--- src/rtl/subcarrier_mapper_pkg.sv ---
// Shared transmitter definitions: 802.11a RATE codes, modulation decode and
// the per-symbol data-subcarrier count used by the subcarrier mapper.
package subcarrier_mapper_pkg;

  localparam int unsigned NUM_DATA_SC = 48;
  localparam logic [5:0]  SC_LAST     = 6'(NUM_DATA_SC - 1);
  localparam int unsigned BUF_BITS    = 8;

  localparam logic [3:0] RATE_6M  = 4'b1101;
  localparam logic [3:0] RATE_9M  = 4'b1111;
  localparam logic [3:0] RATE_12M = 4'b0101;
  localparam logic [3:0] RATE_18M = 4'b0111;
  localparam logic [3:0] RATE_24M = 4'b1001;
  localparam logic [3:0] RATE_36M = 4'b1011;
  localparam logic [3:0] RATE_48M = 4'b0001;
  localparam logic [3:0] RATE_54M = 4'b0011;
  localparam logic [3:0] RATE_RESET = RATE_6M;

  typedef enum logic [1:0] {
    MOD_BPSK  = 2'd0,
    MOD_QPSK  = 2'd1,
    MOD_QAM16 = 2'd2,
    MOD_QAM64 = 2'd3
  } mod_e;

  // Number of Gray-coded levels on one axis (zero = axis unused).
  typedef enum logic [1:0] {
    LVL_ZERO = 2'd0,
    LVL_2    = 2'd1,
    LVL_4    = 2'd2,
    LVL_8    = 2'd3
  } lvl_mode_e;

  function automatic mod_e rate_to_mod(input logic [3:0] r);
    case (r)
      RATE_6M,  RATE_9M:  return MOD_BPSK;
      RATE_12M, RATE_18M: return MOD_QPSK;
      RATE_24M, RATE_36M: return MOD_QAM16;
      RATE_48M, RATE_54M: return MOD_QAM64;
      default:            return MOD_BPSK;
    endcase
  endfunction

  function automatic logic [3:0] n_bpsc(input mod_e m);
    case (m)
      MOD_QPSK:  return 4'd2;
      MOD_QAM16: return 4'd4;
      MOD_QAM64: return 4'd6;
      default:   return 4'd1;
    endcase
  endfunction

endpackage

--- src/rtl/subcarrier_mapper_gray_level_map.sv ---
// Gray-coded bits to signed amplitude for one constellation axis.
// Bits are MSB-aligned: bits[2] is the oldest bit of the axis group.
module gray_level_map
  import subcarrier_mapper_pkg::*;
(
  input  lvl_mode_e          mode,
  input  logic [2:0]         bits,
  output logic signed [3:0]  level
);

  always_comb begin
    level = 4'sd0;
    case (mode)
      LVL_ZERO: level = 4'sd0;
      LVL_2:    level = bits[2] ? 4'sd1 : -4'sd1;
      LVL_4: begin
        case (bits[2:1])
          2'b00:   level = -4'sd3;
          2'b01:   level = -4'sd1;
          2'b11:   level = 4'sd1;
          default: level = 4'sd3;
        endcase
      end
      LVL_8: begin
        case (bits)
          3'b000:  level = -4'sd7;
          3'b001:  level = -4'sd5;
          3'b011:  level = -4'sd3;
          3'b010:  level = -4'sd1;
          3'b110:  level = 4'sd1;
          3'b111:  level = 4'sd3;
          3'b101:  level = 4'sd5;
          default: level = 4'sd7;
        endcase
      end
      default: level = 4'sd0;
    endcase
  end

endmodule

--- src/rtl/subcarrier_mapper.sv ---
// 802.11a data-subcarrier mapper: buffers interleaved bit pairs and emits one
// BPSK/QPSK/16QAM/64QAM I/Q point per data subcarrier with valid/ready output.
module subcarrier_mapper
  import subcarrier_mapper_pkg::*;
(
  input  logic               Clk,
  input  logic               reset,
  input  logic [3:0]         rate,
  input  logic               A_in,
  input  logic               B_in,
  input  logic               AB_in_valid,
  output logic               AB_in_ready,
  output logic signed [3:0]  I_out,
  output logic signed [3:0]  Q_out,
  output logic               IQ_valid,
  input  logic               IQ_ready,
  output logic [5:0]         sc_index,
  output logic               sym_last
);

  // Handshakes: a transfer happens on a rising edge where valid && ready.
  // AB_in_ready depends only on the buffer fill; IQ_valid never waits on
  // IQ_ready, and the output point is held while IQ_valid && !IQ_ready.

  logic [BUF_BITS-1:0] buf_q, buf_d;
  logic [3:0]          count_q, count_d;
  logic [3:0]          rate_q, rate_d;
  logic [5:0]          sc_next_q, sc_next_d;
  logic [5:0]          sc_index_q, sc_index_d;
  logic                iq_valid_q, iq_valid_d;
  logic signed [3:0]   i_q, i_d;
  logic signed [3:0]   q_q, q_d;

  mod_e                mod;
  logic [3:0]          n_bits;
  logic                accept;
  logic                out_free;
  logic                pop;
  logic [2:0]          base;
  logic [2:0]          i_bits, q_bits;
  lvl_mode_e           i_mode, q_mode;
  logic signed [3:0]   i_level, q_level;

  assign mod         = rate_to_mod(rate_q);
  assign n_bits      = n_bpsc(mod);
  assign AB_in_ready = (count_q <= 4'd6);
  assign accept      = AB_in_valid && AB_in_ready;
  assign out_free    = !iq_valid_q || IQ_ready;
  assign pop         = (count_q >= n_bits) && out_free;

  // buf_q[0] is the oldest bit; each axis takes its bits oldest-first as MSB.
  always_comb begin
    i_bits = {buf_q[0], 2'b00};
    q_bits = 3'b000;
    i_mode = LVL_2;
    q_mode = LVL_ZERO;
    case (mod)
      MOD_QPSK: begin
        q_bits = {buf_q[1], 2'b00};
        q_mode = LVL_2;
      end
      MOD_QAM16: begin
        i_bits = {buf_q[0], buf_q[1], 1'b0};
        q_bits = {buf_q[2], buf_q[3], 1'b0};
        i_mode = LVL_4;
        q_mode = LVL_4;
      end
      MOD_QAM64: begin
        i_bits = {buf_q[0], buf_q[1], buf_q[2]};
        q_bits = {buf_q[3], buf_q[4], buf_q[5]};
        i_mode = LVL_8;
        q_mode = LVL_8;
      end
      default: ;
    endcase
  end

  gray_level_map u_map_i (
    .mode  (i_mode),
    .bits  (i_bits),
    .level (i_level)
  );

  gray_level_map u_map_q (
    .mode  (q_mode),
    .bits  (q_bits),
    .level (q_level)
  );

  // New pair lands just above whatever survives this edge's pop.
  always_comb begin
    base    = count_q[2:0] - (pop ? n_bits[2:0] : 3'd0);
    buf_d   = pop ? (buf_q >> n_bits) : buf_q;
    if (accept) begin
      buf_d[base]        = A_in;
      buf_d[base + 3'd1] = B_in;
    end
    count_d = count_q + (accept ? 4'd2 : 4'd0) - (pop ? n_bits : 4'd0);
  end

  // Rate only changes between symbols, with nothing buffered or pending.
  always_comb begin
    rate_d = rate_q;
    if ((count_q == 4'd0) && out_free && (sc_next_q == 6'd0)) begin
      rate_d = rate;
    end
  end

  always_comb begin
    iq_valid_d = iq_valid_q && !IQ_ready;
    i_d        = i_q;
    q_d        = q_q;
    sc_index_d = sc_index_q;
    sc_next_d  = sc_next_q;
    if (pop) begin
      iq_valid_d = 1'b1;
      i_d        = i_level;
      q_d        = q_level;
      sc_index_d = sc_next_q;
      sc_next_d  = (sc_next_q == SC_LAST) ? 6'd0 : sc_next_q + 6'd1;
    end
  end

  always_ff @(posedge Clk or posedge reset) begin
    if (reset) begin
      buf_q      <= '0;
      count_q    <= '0;
      rate_q     <= RATE_RESET;
      sc_next_q  <= '0;
      sc_index_q <= '0;
      iq_valid_q <= 1'b0;
      i_q        <= '0;
      q_q        <= '0;
    end else begin
      buf_q      <= buf_d;
      count_q    <= count_d;
      rate_q     <= rate_d;
      sc_next_q  <= sc_next_d;
      sc_index_q <= sc_index_d;
      iq_valid_q <= iq_valid_d;
      i_q        <= i_d;
      q_q        <= q_d;
    end
  end

  assign I_out    = i_q;
  assign Q_out    = q_q;
  assign IQ_valid = iq_valid_q;
  assign sc_index = sc_index_q;
  assign sym_last = (sc_index_q == SC_LAST);

endmodule

--- config.mk ---
export PLATFORM = ihp-sg13g2
export DESIGN_NAME = subcarrier_mapper
export DESIGN_NICKNAME = d
export VERILOG_FILES = /design/src/rtl/subcarrier_mapper_pkg.sv /design/src/rtl/subcarrier_mapper_gray_level_map.sv /design/src/rtl/subcarrier_mapper.sv
export SDC_FILE = /design/constraint.sdc
export NUM_CORES = 1
export LEC_CHECK = 0
export ABC_AREA = 1
export ABC_CLOCK_PERIOD_IN_PS = 1600
export BUFFER_PORTS_ARGS = -buffer_cell sg13g2_buf_2
export CAP_MARGIN = 15
export CORE_MARGIN = 18
export CORE_UTILIZATION = 48
export CTS_BUF_LIST = sg13g2_buf_4 sg13g2_buf_8 sg13g2_buf_16
export DETAILED_ROUTE_END_ITERATION = 8
export PLACE_DENSITY = 0.82
export SLEW_MARGIN = 30
export SYNTH_ARGS = -nofsm -noshare
export SYNTH_HDL_FRONTEND = slang
export SYNTH_HIERARCHICAL = 1
export SYNTH_SLANG_ARGS = --single-unit
--- constraint.sdc ---
create_clock -name Clk -period 1.6 [get_ports Clk]
set_input_delay 0.24 -clock Clk [delete_from_list [all_inputs] [get_ports Clk]]
set_output_delay 0.24 -clock Clk [all_outputs]
set_load 0.02 [all_outputs]
# Yosys cells after proc, flatten, opt, wreduce, memory -nomap -nowiden
# Memory sizes are Yosys's and may differ from the RTL's.
# Cells that the tools add are included.
word_totals:
  ff_bits: 37
  romBits: 32
  out_inout_bits: 17
  word_cells: 92
  memories: 1
classes:
  n_addsub: 5
  n_lt_le_gt_ge: 6
  eq_ne: 27
  shift: 1
  n_mux: 26
  reduce_logical: 18
mem_list:
  columns: ["memory", "words", "width", "read_ports", "rd_ports_with_merged_regs", "write_ports", "line", "text"]
  rows:
  - ["(name not given)", 16, 2, 1, 0, 0, "subcarrier_mapper_pkg.sv:35", "case (r)"]
ops:
  columns: ["operator", "n"]
  rows:
  - ["$pmux W4 S7", 2]
  - ["$pmux W4 S4", 2]
  - ["$pmux W4 S3", 2]
  - ["$eq A3 B3 Y1 const B", 6]
  - ["$pmux W3 S3", 2]
  - ["$bwmux W8", 2]
  - ["$eq A2 B2 Y1 const B", 8]
  - ["$mux W8", 2]
  - ["$eq A3 B2 Y1 const B", 4]
  - ["$eq A6 B6 Y1 const B", 2]
  - ["$mux W4", 3]
  - ["$eq A2 B1 Y1 const B", 5]
  - ["$logic_not A2 Y1", 4]
  - ["$lt A3 B4 Y1 const B", 2]
  - ["$pmux W2 S2", 2]
  - ["$shr A8 B3 Y8", 1]
  - ["$logic_and A1 B1 Y1", 7]
  - ["$add A6 B1 Y6 const B", 1]
  - ["$demux W1 S3", 2]
  - ["$eq A3 B1 Y1 const B", 2]
  - ["$ge A3 B1 Y1 const B", 2]
  - ["$logic_not A3 Y1", 2]
  - ["$logic_not A6 Y1", 1]
  - ["$mux W6", 1]
  - ["other kinds (13)", 16]

# Depth between registers and ports, before layout
# Gate-level depths: netlist of the first run.
# An unclocked memory read counts as a cell.
depth:
  depth_word: 14
  depth_mapped: 18

# Modules after synthesis
# Netlist of the first run, hierarchy kept.
modules_own_cells:
  columns: ["mod", "n_inst", "cells_per_inst", "area_each_um2", "seq_area_each_um2"]
  rows:
  - ["subcarrier_mapper", 1, 271, 3806.3, 1763.6]
  - ["gray_level_map", 2, 22, 183.3, 0.0]

# Worst setup path before layout of the first run
# Ideal clock, no wire load.
synth_path:
  kind: "flip-flop to flip-flop"
  from: "register rate_q[0]"
  to: "register buf_q[5]"
  arrival_ns: 1.480
  t_required_ns: 1.472
  setup_slack_ns: -0.008
  path_stages_with_launch: 12
  path_buffers: 0
  period_less_slack_ns: 1.608
  cell_sequence: "dfrbpq_1 inv_2 nand2_2 inv_1 nor2_2 nand4_1 a21oi_1 xnor2_1 nand2_2 a21oi_1 nand2_1 o21ai_1"
synth_via:
  elab_chain_cells: 14
  word_cells_on_any_way: 25
synth_lines:
  columns: ["element", "line", "text"]
  rows:
  - ["from (decl)", "subcarrier_mapper.sv:27", "logic [3:0] rate_q, rate_d;"]
  - ["from (signal assigned)", "subcarrier_mapper.sv:137", "rate_q <= rate_d;"]
  - ["$mem_v2 Z16 W2 (*)", null, null]
  - ["$eq A2 B2 Y1 or $eq A2 B1 Y1 (tied branches)", "subcarrier_mapper_pkg.sv:45", "case (m)"]
  - ["$pmux W3 S3 (*)", "subcarrier_mapper_pkg.sv:45", null]
  - ["$ge A4 B4 Y1", "subcarrier_mapper.sv:49", "assign pop = (count_q >= n_bits) && out_free;"]
  - ["$logic_and A1 B1 Y1", "subcarrier_mapper.sv:49", null]
  - ["$mux W3", "subcarrier_mapper.sv:92", "base = count_q[2:0] - (pop ? n_bits[2:0] : 3'd0);"]
  - ["$sub A3 B3 Y3", "subcarrier_mapper.sv:92", null]
  - ["$add A3 B1 Y3 (tied with other cells)", "subcarrier_mapper.sv:96", "buf_d[base + 3'd1] = B_in;"]
  - ["$lt A3 B4 Y1 (not written as such) (tied with other cells)", "subcarrier_mapper.sv:96", null]
  - ["$logic_and A1 B1 Y1 (not written as such) or $mux W1 (tied branches)", "subcarrier_mapper.sv:96, subcarrier_mapper.sv:95", null]
  - ["$mux W1 (not written as such) or $demux W1 S3 (tied branches)", "subcarrier_mapper.sv:96, subcarrier_mapper.sv:95", null]
  - ["$demux W1 S3 or $bwmux W8 (tied branches)", "subcarrier_mapper.sv:96, subcarrier_mapper.sv:95", null]
  - ["$bwmux W8", "subcarrier_mapper.sv:96", null]
  - ["$mux W8 (*)", "subcarrier_mapper.sv:94", "if (accept) begin"]
  - ["named net buf_d[5]", "subcarrier_mapper.sv:25", "logic [BUF_BITS-1:0] buf_q, buf_d;"]
  - ["to (signal assigned)", "subcarrier_mapper.sv:135", "buf_q <= buf_d;"]
  - ["to (decl)", "subcarrier_mapper.sv:25", null]
# Mark *: on every way through the listed nets, which the timed path passes. The rest lies on a longest branch.
# A chain may end at the register's enable or synchronous reset.

# Worst setup path in the final report of the first run
layout_path:
  from: "register rate_q[0]"
  to: "register buf_q[4]"
# The elaborated chain is that of the path after synthesis.

==> summary.md, run 1 <==
| Metric | Value |
|---|---|
| Synth top area share | a little over two fifths |
| Crit path time final | 1.673 ns |
| Clk pwr share | about a tenth |
| Internal power | about 2.6 mW |
| Most common cell after layout, fill and taps aside | nand2_1 |
| Worst-path fanout max | 6 |
| Worst Tran Pin Value | around 0.30 ns |
| Drt wl/cell | 19.33 um |
| Post-route ant nets | 0 |
| Top sig layer | Metal4 |
| Routed WL | just under 8 mm |
| Pwr/cell area | about 800 nW/um2 |
| Crit-path slowest cell | dfrbpq_2 |
| Max-fanout violation count | 0 |
| Most frequent cell on the critical path | nand2_2 |
| Worst min path class | primary input to flop |
| RSZ-0062 raised after global routing | true |
| Final WS setup | -0.07321 ns |
| IO Pins | 27 |
| Worst-skew pair later-pin latency | about 0.23 ns |
| Via/cell ratio | approximately 5.8 |
| Seq pwr share | about 46% |
| Clock root buffer | buf_4 |
| Clock buffer depth | 2 |
| Wire length on Metal4 | just under 700 um |
| Number of setup violations in the final report | 7 |
| Area of the core | ~8400 um2 |
| Origin of the critical flop-to-flop path | rate_q[0] |
| Sequential fraction of the synthesis area | between 40% and 50% |
| CTS tree | built |
| Commonest non-fill, non-tap cells in the layout | nand2_1, buf_1, inv_1 |
| Mapped Area | between 4000 and 5000 um2 |
| CP cell instances | inv_2 -> nand2_2 -> nand2_2 -> nand2_2 -> nand2_2 -> nand2_2 -> nand2_2 -> nor2_2 -> buf_2 -> xnor2_1 -> xnor2_1 -> buf_1 -> nand2_2 -> o21ai_1 -> nor2_1 -> nor2b_1 |
| DRC errors left | 0 |
| Num CTS Buffers | 9 |
| Largest net degree at the start of global routing | 9 |
| Vias in the first global route | 2196 |
| Hold_sp | rate[2] |
| Initial antenna violation count | 0 |
| Max_slew headroom | between 80% and 90% |
| Synthesized area per cell | 13.25 um2 |
| NumNets Final | 414 |
| Inserted Diodes | 0 |
| Wl on Metal2 | approximately 4 mm |
| Tapcells | 0 |
| Metal3 routed WL | roughly 3.2 mm |
| Crit path launch | rate_q[0] |
| Critical path class | flop to flop |
| Initial DRC count | 213 |
| Psw | 1.399 mW |
| Fin Hold WS | roughly 0.15 ns |
| Crit share post-route | 104.6% |
| GRT overflow | 0 |
| First-pass iteration count of the detailed router | 4 |
| Max VDD drop | approximately 0.0088 V |
| DR vias | ~2.3k |
| Dpl cells | roughly 380 |
| First-pass GRT wire length | ~12 mm |
| Die area | around 17000 um2 |
| Req. time, crit path | 1.69 ns |
| Max Cap Viol | 0 |
| Status | finished with violations |
| Share of layout cells above drive strength 1 | between 20 and 25% |
| WP data arrival | 1.77 ns |
| Initial Util | approximately half |
| Total routing usage reported by global routing | between 6 and 7% |
| FP Rows | 24 |
| Count of unique library cells instantiated by Yosys | 23 |
| Syn. warnings | 5 |
| Synthesized Nets | 325 |
| Failing checks | setup timing |
| Fin. max-slew vios | 0 |
| # port buffers | 25 |
| Detailed placement HPWL | 5.737 mm |
| Syn Inst Count | between 300 and 400 |
| Die Width | 129.2 um |
| Clk slew on worst S/H paths | around 0.050 ns |
| Clock sinks | 36 |
| CP endpoint kind | flop |
| Top post-synthesis cells by area | dfrbpq_1, nand2_1, o21ai_1 |
| Highest clock rate | around 600 MHz |
| Post-Layout Cell Count | 406 |
| H-tree depth | 3 |
| Max stage delay on crit path | 0.21 ns |
| Combinational share of power | 43.3% |
| #FFs+latches synth | 36 |
| Fin. Hold Viols | 0 |
| Synth area leader | dfrbpq_1 |
| Crit path launch type | flop |
| Final GP Congestion | a little under 0.5 |
| Post-CTS Hold Fix Bufs | 0 |
| Vert. Die Dim | about 130 um |
| Switch share | about a third |
| LEAKAGE | between 200 and 250 nW |
| Final Skew | between 0.009 and 0.01 ns |
| Layout area overhead | 21.22% |
## power groups by stage
stage / logic [mW] / clock network (mW) / registers [mW]
detailed placement: 1.56 / 0 / 1.88
CTS: 1.61 / 0.427 / 1.87
floorplan: 1.01 / 0 / 1.91
global placement: 1.52 / 0 / 1.87
finish: 1.75 / 0.422 / 1.87
global route: 1.93 / 0.473 / 1.91
## per-layer routing
metal / vias to the layer above / track usage (%)
Metal1: 1231 / -
Metal2: 983 / 16.96
Metal3: 127 / 9.362
Metal4: 0 / 0
Metal5: - / 0
## area by class of cell
type	instances	area (um2)
timing repair buffer	82	665.9
clock buffer	9	130.6
inverter	43	254.0
sequential	36	1767
fill	453	3346
clock inverter	4	21.77
multi-input combinational	232	2219
## stage by stage
step | setup TNS (ns) | util [%] | power (mW) | worst slack, ns | area (um2)
after floorplan | 0 | - | 2.921 | 0.004537 | 4173
after global placement | 0 | 56.00 | 3.391 | 0.01250 | 4707
after detailed placement | -0.1176 | 56.00 | 3.438 | -0.02970 | 4707
after CTS | 0 | 58.46 | 3.905 | 0.002505 | 4913
after global routing | -1.020 | 60.19 | 4.312 | -0.1615 | 5059
final | -0.2798 | 60.19 | 4.041 | -0.07321 | 5059
## kinds of logic after synthesis
kind of cell | after synthesis | share of synthesized area (%)
mux | 9 | 3.913
flops | 36 | 42.26
simple gates | 163 | 31.92
xor+xnor | 10 | 3.479
buf+inv | 47 | 6.783
compound gates | 50 | 11.64
## critical path, delay by kind of cell, from the launching register on
family | cells | cell delay (ns)
compound gates | 1 | 0.10
buf+inv | 3 | 0.27
xor+xnor | 2 | 0.30
flops | 1 | 0.21
simple gates | 10 | 0.66
## cells in the mapped netlist
master / n
nand2_1: 72
dfrbpq_1: 36
inv_1: 36
nor2_1: 30
o21ai_1: 26
nand3_1: 21
nand2_2: 14
a21oi_1: 12
a22oi_1: 9
mux2_1: 9
xnor2_1: 9
nor2b_1: 7
nor3_1: 7
inv_2: 5
nand4_1: 5
buf_1: 4
nand2b_1: 4
a21oi_2: 2
inv_4: 2
nor2_2: 2
a221oi_1: 1
and2_1: 1
xor2_1: 1
## timing repair
action,4_1_cts,5_1_grt
resized for setup,7,20
setup buffers,4,8
endpoints found under the setup margin,8,11
pin swaps,3,12
## registers in the layout (all words and copies together), names as in the netlist
name and flops:
IQ_valid 1, I_out 4, Q_out 4, buf_q 8
count_q 4, rate_q 3, sc_index 6, sc_next_q 6
## final timing paths
check | endpoint | slack [ns] | depth (start not counted)
min in group asynchronous | sc_index[5] | 0.34 | 2
hold / removal | rate_q[2] | 0.15 | 2
setup / recovery | buf_q[4] | -0.07 | 16
max in group asynchronous | buf_q[1] | 0.88 | 4
setup reg to reg | buf_q[4] | -0.07 | 16
hold reg to reg | sc_next_q[3] | 0.29 | 1
Power figures use the tool's default switching activity.
==> run 2: changes to the inputs <==
--- a/config.mk
+++ b/config.mk
@@ -9,11 +9,13 @@
 export ABC_CLOCK_PERIOD_IN_PS = 1600
 export BUFFER_PORTS_ARGS = -buffer_cell sg13g2_buf_2
 export CAP_MARGIN = 15
+export CELL_PAD_IN_SITES_DETAIL_PLACEMENT = 1
+export CELL_PAD_IN_SITES_GLOBAL_PLACEMENT = 2
 export CORE_MARGIN = 18
-export CORE_UTILIZATION = 48
+export CORE_UTILIZATION = 33
 export CTS_BUF_LIST = sg13g2_buf_4 sg13g2_buf_8 sg13g2_buf_16
 export DETAILED_ROUTE_END_ITERATION = 8
-export PLACE_DENSITY = 0.82
+export PLACE_DENSITY = 0.88
 export SLEW_MARGIN = 30
 export SYNTH_ARGS = -nofsm -noshare
 export SYNTH_HDL_FRONTEND = slang
==> summary.md, run 2 (synthesis results as in run 1) <==
| Metric | Value |
|---|---|
| Total routing usage reported by global routing | 5.630% |
| IO Pins | 27 |
| First-pass iteration count of the detailed router | 4 |
| Clock buffer depth | 2 |
| Sequential Area | around 1800 um2 |
| Routed WL | 9.340 mm |
| WP data arrival | approximately 1.8 ns |
| Largest net degree at the start of global routing | 9 |
| Wire length on Metal4 | between 150 and 200 um |
| Detailed placement HPWL | roughly 6.7 mm |
| Pwr/cell area | roughly 800 nW/um2 |
| Max stage delay on crit path | approximately 0.22 ns |
| Max_slew headroom | 86.71% |
| Final Skew | around 0.007 ns |
| GRT overflow | 0 |
| Metal3 routed WL | about 3.7 mm |
| Most common cell after layout, fill and taps aside | buf_1 |
| Clk slew on worst S/H paths | about 0.04 ns |
| Crit share post-route | 103.9% |
| Max VDD drop | about 0.0077 V |
| LEAKAGE | between 400 and 500 nW |
| Largest register FFs | 8 |
| Die Width | between 100 and 150 um |
| Failing checks | setup timing |
| H-tree depth | 3 |
| Via/cell ratio | approximately 5.5 |
| Initial antenna violation count | 0 |
| Dpl cells | 392 |
| # port buffers | 25 |
| Largest Register | buf_q |
| NumNets Final | approximately 450 |
| Drt wl/cell | roughly 21 um |
| Worst-path fanout max | 5 |
| Critical path class | flop to flop |
| Fin. max-slew vios | 0 |
| Clock root buffer | buf_4 |
| Tapcells | 0 |
| Wl on Metal2 | 5.457 mm |
| Fill count | about 950 |
| Area of the core | ~12000 um2 |
| Footprint of the multi-input gates | 2253 um2 |
| Num CTS Buffers | 9 |
| Commonest non-fill, non-tap cells in the layout | buf_1, nand2_1, buf_2 |
| FP Rows | 29 |
| Initial DRC count | 82 |
| Inserted Diodes | 0 |
| Vert. Die Dim | about 150 um |
| Crit-path slowest cell | dfrbpq_2 |
| Final GP Congestion | 0.4603 |
| Max-fanout violation count | 0 |
| Worst min path class | primary input to flop |
| Worst-skew pair later-pin latency | between 0.2 and 0.25 ns |
| Most frequent cell on the critical path | nand2_2 |
| Crit path time final | 1.662 ns |
| Req. time, crit path | 1.70 ns |
| Clock sinks | 36 |
| Number of setup violations in the final report | 9 |
| Crit path launch type | flop |
| CP cell instances | inv_2 -> nand2_2 -> nand2_2 -> nand2_2 -> nand2_2 -> nand2_2 -> nand4_1 -> buf_2 -> buf_2 -> xnor2_1 -> nor2_2 -> buf_1 -> nand3_1 -> nor2b_2 -> a21oi_1 |
| Vias in the first global route | around 2.5k |
| CP endpoint kind | flop |
| Initial Util | roughly a third |
| Max Cap Viol | 0 |
| Fin Hold WS | roughly 0.16 ns |
| CTS tree | built |
| Die area | about 22000 um2 |
| Layout area overhead | 28.61% |
| Fin. Hold Viols | 0 |
| Post-Layout Cell Count | ~440 |
| Final WS setup | -0.06233 ns |
| DRC errors left | 0 |
| Status | finished with violations |
| Post-route ant nets | 0 |
| DR vias | ~2.4k |
| RSZ-0062 raised after global routing | true |
| Worst Tran Pin Value | around 0.33 ns |
| First-pass GRT wire length | 14.45 mm |
| Share of layout cells above drive strength 1 | about a quarter |
| Post-CTS Hold Fix Bufs | 0 |
| Highest clock rate | between 600 and 700 MHz |
-- run 2: what timing repair did --
action	4_1_cts	5_1_grt
setup buffers	25	16
pin swaps	12	18
gates resized for setup	16	27
gates cloned	0	0
setup endpoints to repair	9	25
-- run 2: final cells by class --
class	instances	share of cell area, %
clock buffer	9	2.434
clock inverter	4	0.4057
inverter	43	4.767
multi-input combinational	232	41.99
sequential	36	32.93
timing repair buffer	119	17.48
-- run 2: report_power, final --
part / internal [mW] / total (mW) / switching [mW]
logic: 0.845 / 1.97 / 1.13
registers: 1.70 / 1.87 / 0.172
clock network: 0.213 / 0.426 / 0.212
-- run 2: metrics by stage --
step	setup WS, ns	power [mW]	setup TNS [ns]	utilization [%]	instance area [um2]
2_1_floorplan	0.004537	2.921	0	-	4173
3_3_place_gp	-0.06131	3.478	-0.2305	39.06	4788
3_5_place_dp	-0.1121	3.539	-0.6605	39.06	4788
4_1_cts	-0.007280	4.112	-0.01177	42.24	5178
5_1_grt	-0.1969	4.580	-1.584	43.78	5367
6_report	-0.06233	4.274	-0.3350	43.78	5367
-- run 2: metal layers --
layer	share of wire (%)	track usage [%]	vias up
Metal3	40	8.154	31
Metal5	0	0	-
Metal1	-	-	1306
Metal4	1.7	0.2104	0
Metal2	58	15.00	1094
-- run 2: critical path, delay by kind of cell (launching register included) --
family                    cells  cell delay, ns
and+or+nand+nor               9            0.77
DFF                           1            0.22
buffers and inverters         4            0.37
xor gates and xnor gates      1            0.13
AOI/OAI and AO/OA             1            0.06
-- run 2: worst paths after layout --
path	from	end	slack [ns]	depth (start not counted)
max	rate_q[0]	buf_q[2]	-0.06	15
min	rate[0]	rate_q[0]	0.16	2
max reg2reg	rate_q[0]	buf_q[2]	-0.06	15
min reg2reg	sc_next_q[3]	sc_next_q[3]	0.30	1
max in group asynchronous	reset	Q_out[0]	0.91	4
min in group asynchronous	reset	count_q[1]	0.33	2
==> run 3: changes to the inputs <==
--- a/config.mk
+++ b/config.mk
@@ -9,10 +9,8 @@
 export ABC_CLOCK_PERIOD_IN_PS = 1600
 export BUFFER_PORTS_ARGS = -buffer_cell sg13g2_buf_2
 export CAP_MARGIN = 15
-export CELL_PAD_IN_SITES_DETAIL_PLACEMENT = 1
-export CELL_PAD_IN_SITES_GLOBAL_PLACEMENT = 2
-export CORE_MARGIN = 18
-export CORE_UTILIZATION = 33
+export CORE_MARGIN = 25
+export CORE_UTILIZATION = 53
 export CTS_BUF_LIST = sg13g2_buf_4 sg13g2_buf_8 sg13g2_buf_16
 export DETAILED_ROUTE_END_ITERATION = 8
 export PLACE_DENSITY = 0.88
==> summary.md, run 3 (synthesis results as in run 1) <==
| Metric | Value |
|---|---|
| Status | finished with violations |
| Failing checks | setup timing |
| Final WS setup | -0.04982 ns |
| Max VDD drop | 0.01756 V |
| GRT overflow | 0 |
| Footprint of the multi-input gates | ~2200 um2 |
| Max_slew headroom | between 80% and 90% |
| FP Rows | 23 |
| Pwr/cell area | ~810 nW/um2 |
| Clk slew on worst S/H paths | around 0.04 ns |
| Largest register FFs | 8 |
| Die Width | 138.7 um |
| First-pass GRT wire length | between 10 and 15 mm |
| H-tree depth | 3 |
| Hold_sp | rate[2] |
| Routed WL | around 8.4 mm |
| WP data arrival | 1.76 ns |
| Sequential Area | between 1500 and 2000 um2 |
| CP endpoint kind | flop |
| Final GP Congestion | a little under 0.5 |
| Fin. Hold Viols | 0 |
| NumNets Final | 413 |
| CP cell instances | inv_1 -> nand2_2 -> nand2_2 -> nand2_2 -> nand2_2 -> nand2_2 -> nand2_2 -> nor2_2 -> xnor2_1 -> buf_1 -> xnor2_1 -> buf_2 -> nand2_1 -> nand2_1 -> nand3_1 -> nand2_1 -> nand2_1 |
| CTS tree | built |
| Share of layout cells above drive strength 1 | between 20% and 30% |
| Largest net degree at the start of global routing | 9 |
| Vert. Die Dim | about 140 um |
| Buf/Inv on CP | 3 |
| Final Skew | between 0.007 and 0.008 ns |
| Top delay family on crit path | simple AND/OR/NAND/NOR gates |
| Number of setup violations in the final report | 7 |
| Fin. max-slew vios | 0 |
| IO Pins | 27 |
| Crit path time final | between 1.5 and 2 ns |
| Initial Util | a little over half |
| Clock buffer depth | 2 |
| First-pass iteration count of the detailed router | 4 |
| Most common cell after layout, fill and taps aside | nand2_1 |
| Clock root buffer | buf_4 |
| Worst-path fanout max | 6 |
| Initial antenna violation count | 0 |
| Commonest non-fill, non-tap cells in the layout | nand2_1, buf_1, inv_1 |
| Fin Setup TNS | -0.2148 ns |
| DRC errors left | 0 |
| Dpl cells | approximately 370 |
| Fill count | approximately 360 |
| Req. time, crit path | roughly 1.7 ns |
| Clock sinks | 36 |
| Area of the core | approximately 7600 um2 |
| Largest Register | buf_q |
| Detailed placement HPWL | roughly 6 mm |
| Post-Layout Cell Count | around 410 |
| Highest clock rate | between 600 and 700 MHz |
| R2r worst-path depth | 17 |
| Max Cap Viol | 0 |
| LEAKAGE | about 200 nW |
| Tapcells | 0 |
| # port buffers | 25 |
| Most frequent cell on the critical path | nand2_2 |
| Worst hold path depth | 2 |
| Max-fanout violation count | 0 |
| Worst Tran Pin Value | between 0.2 and 0.3 ns |
| Critical path class | flop to flop |
| RR Endpoint | buf_q[7] |
| Crit share post-route | 103.1% |
| Total routing usage reported by global routing | 5.431% |
| Via/cell ratio | between 5 and 6 |
| WHS Endpoint | rate_q[2] |
| Layout area overhead | 21.43% |
| Worst-skew pair later-pin latency | about 0.23 ns |
| RSZ-0062 raised after global routing | true |
| Reg2Reg Setup Slack | -0.05 ns |
| Place WS | -0.08665 ns |
| Drt wl/cell | between 20 and 25 um |
| Num CTS Buffers | 9 |
| Die area | a little under 20000 um2 |
| Inserted Diodes | 0 |
| Crit-path slowest cell | dfrbpq_2 |
| Max stage delay on crit path | 0.20 ns |
| Worst min path class | primary input to flop |
| Crit path launch type | flop |
| Origin of the critical flop-to-flop path | count_q[1] |
| Initial DRC count | 210 |
| DR vias | 2390 |
| Vias in the first global route | ~2.2k |
| Post-CTS Hold Fix Bufs | 0 |
| Post-route ant nets | 0 |
| Total power | roughly 4.1 mW |
-- run 3: changes by cell type in the layout (fill, tap and decap cells not counted) --
cell | before | now
nand2_2 | 29 | 23
buf_8 | 0 | 1
nor2_2 | 11 | 8
nor2_1 | 21 | 24
a21oi_2 | 6 | 5
a21oi_1 | 8 | 9
nor2b_2 | 1 | 0
buf_1 | 78 | 47
buf_2 | 41 | 30
buf_4 | 9 | 12
nand2_1 | 57 | 63
nor2b_1 | 6 | 7
-- run 3: worst max path at each step --
stage / start / endpoint / slack [ns] / cells past startpoint
6_report: count_q[1] / buf_q[7] / -0.05 / 17
4_1_cts: rate_q[0] / buf_q[4] / 0.0009 / 16
5_1_grt: count_q[1] / buf_q[6] / -0.16 / 16
3_3_place_gp: rate_q[0] / buf_q[2] / 0.008 / 15
3_5_place_dp: rate_q[0] / buf_q[2] / -0.09 / 15
2_1_floorplan: rate_q[0] / buf_q[5] / 0.005 / 11
-- run 3: metrics by stage --
stage / util (%) / area (um2) / hold slack, ns
6_report: 66.36 / 5068 / 0.1502
3_3_place_gp: 60.89 / 4650 / 0.2725
4_1_cts: 63.58 / 4855 / 0.1470
2_1_floorplan: - / 4173 / 0.2605
5_1_grt: 66.36 / 5068 / 0.1359
3_5_place_dp: 60.89 / 4650 / 0.2744
-- run 3: area by class of cell --
cell class	instances	area share (%)
Clock inverter	4	0.4296
Clock buffer	9	2.578
Multi-Input combinational cell	232	43.64
Sequential cell	36	34.87
Timing Repair Buffer	81	13.43
Inverter	43	5.048
-- run 3: timing repair --
item,in CTS,in global routing
endpoints found under the setup margin,8,13
resized for setup,6,22
setup buffers,4,14
pin swaps,3,9
-- run 3: worst register-to-register path: stages, from the launching register on --
cell	delay (ns)
dfrbpq_2	0.20
inv_1	0.07
nand2_2	0.05
nand2_2	0.05
nand2_2	0.04
nand2_2	0.07
nand2_2	0.05
nand2_2	0.10
nor2_2	0.11
xnor2_1	0.16
buf_1	0.12
xnor2_1	0.09
buf_2	0.12
nand2_1	0.09
nand2_1	0.05
nand3_1	0.07
nand2_1	0.05
nand2_1	0.05
-- run 3: metal layers --
| metal | GRT usage [%] | wire (um) |
|---|---|---|
| Metal4 | 0 | 635 |
| Metal5 | 0 | 0 |
| Metal3 | 7.752 | 3144 |
| Metal2 | 14.80 | 4658 |
-- run 3: report_power, final --
part | switching [mW] | internal, mW
Sequential | 0.176 | 1.70
Combinational | 1.06 | 0.759
Clock | 0.210 | 0.213
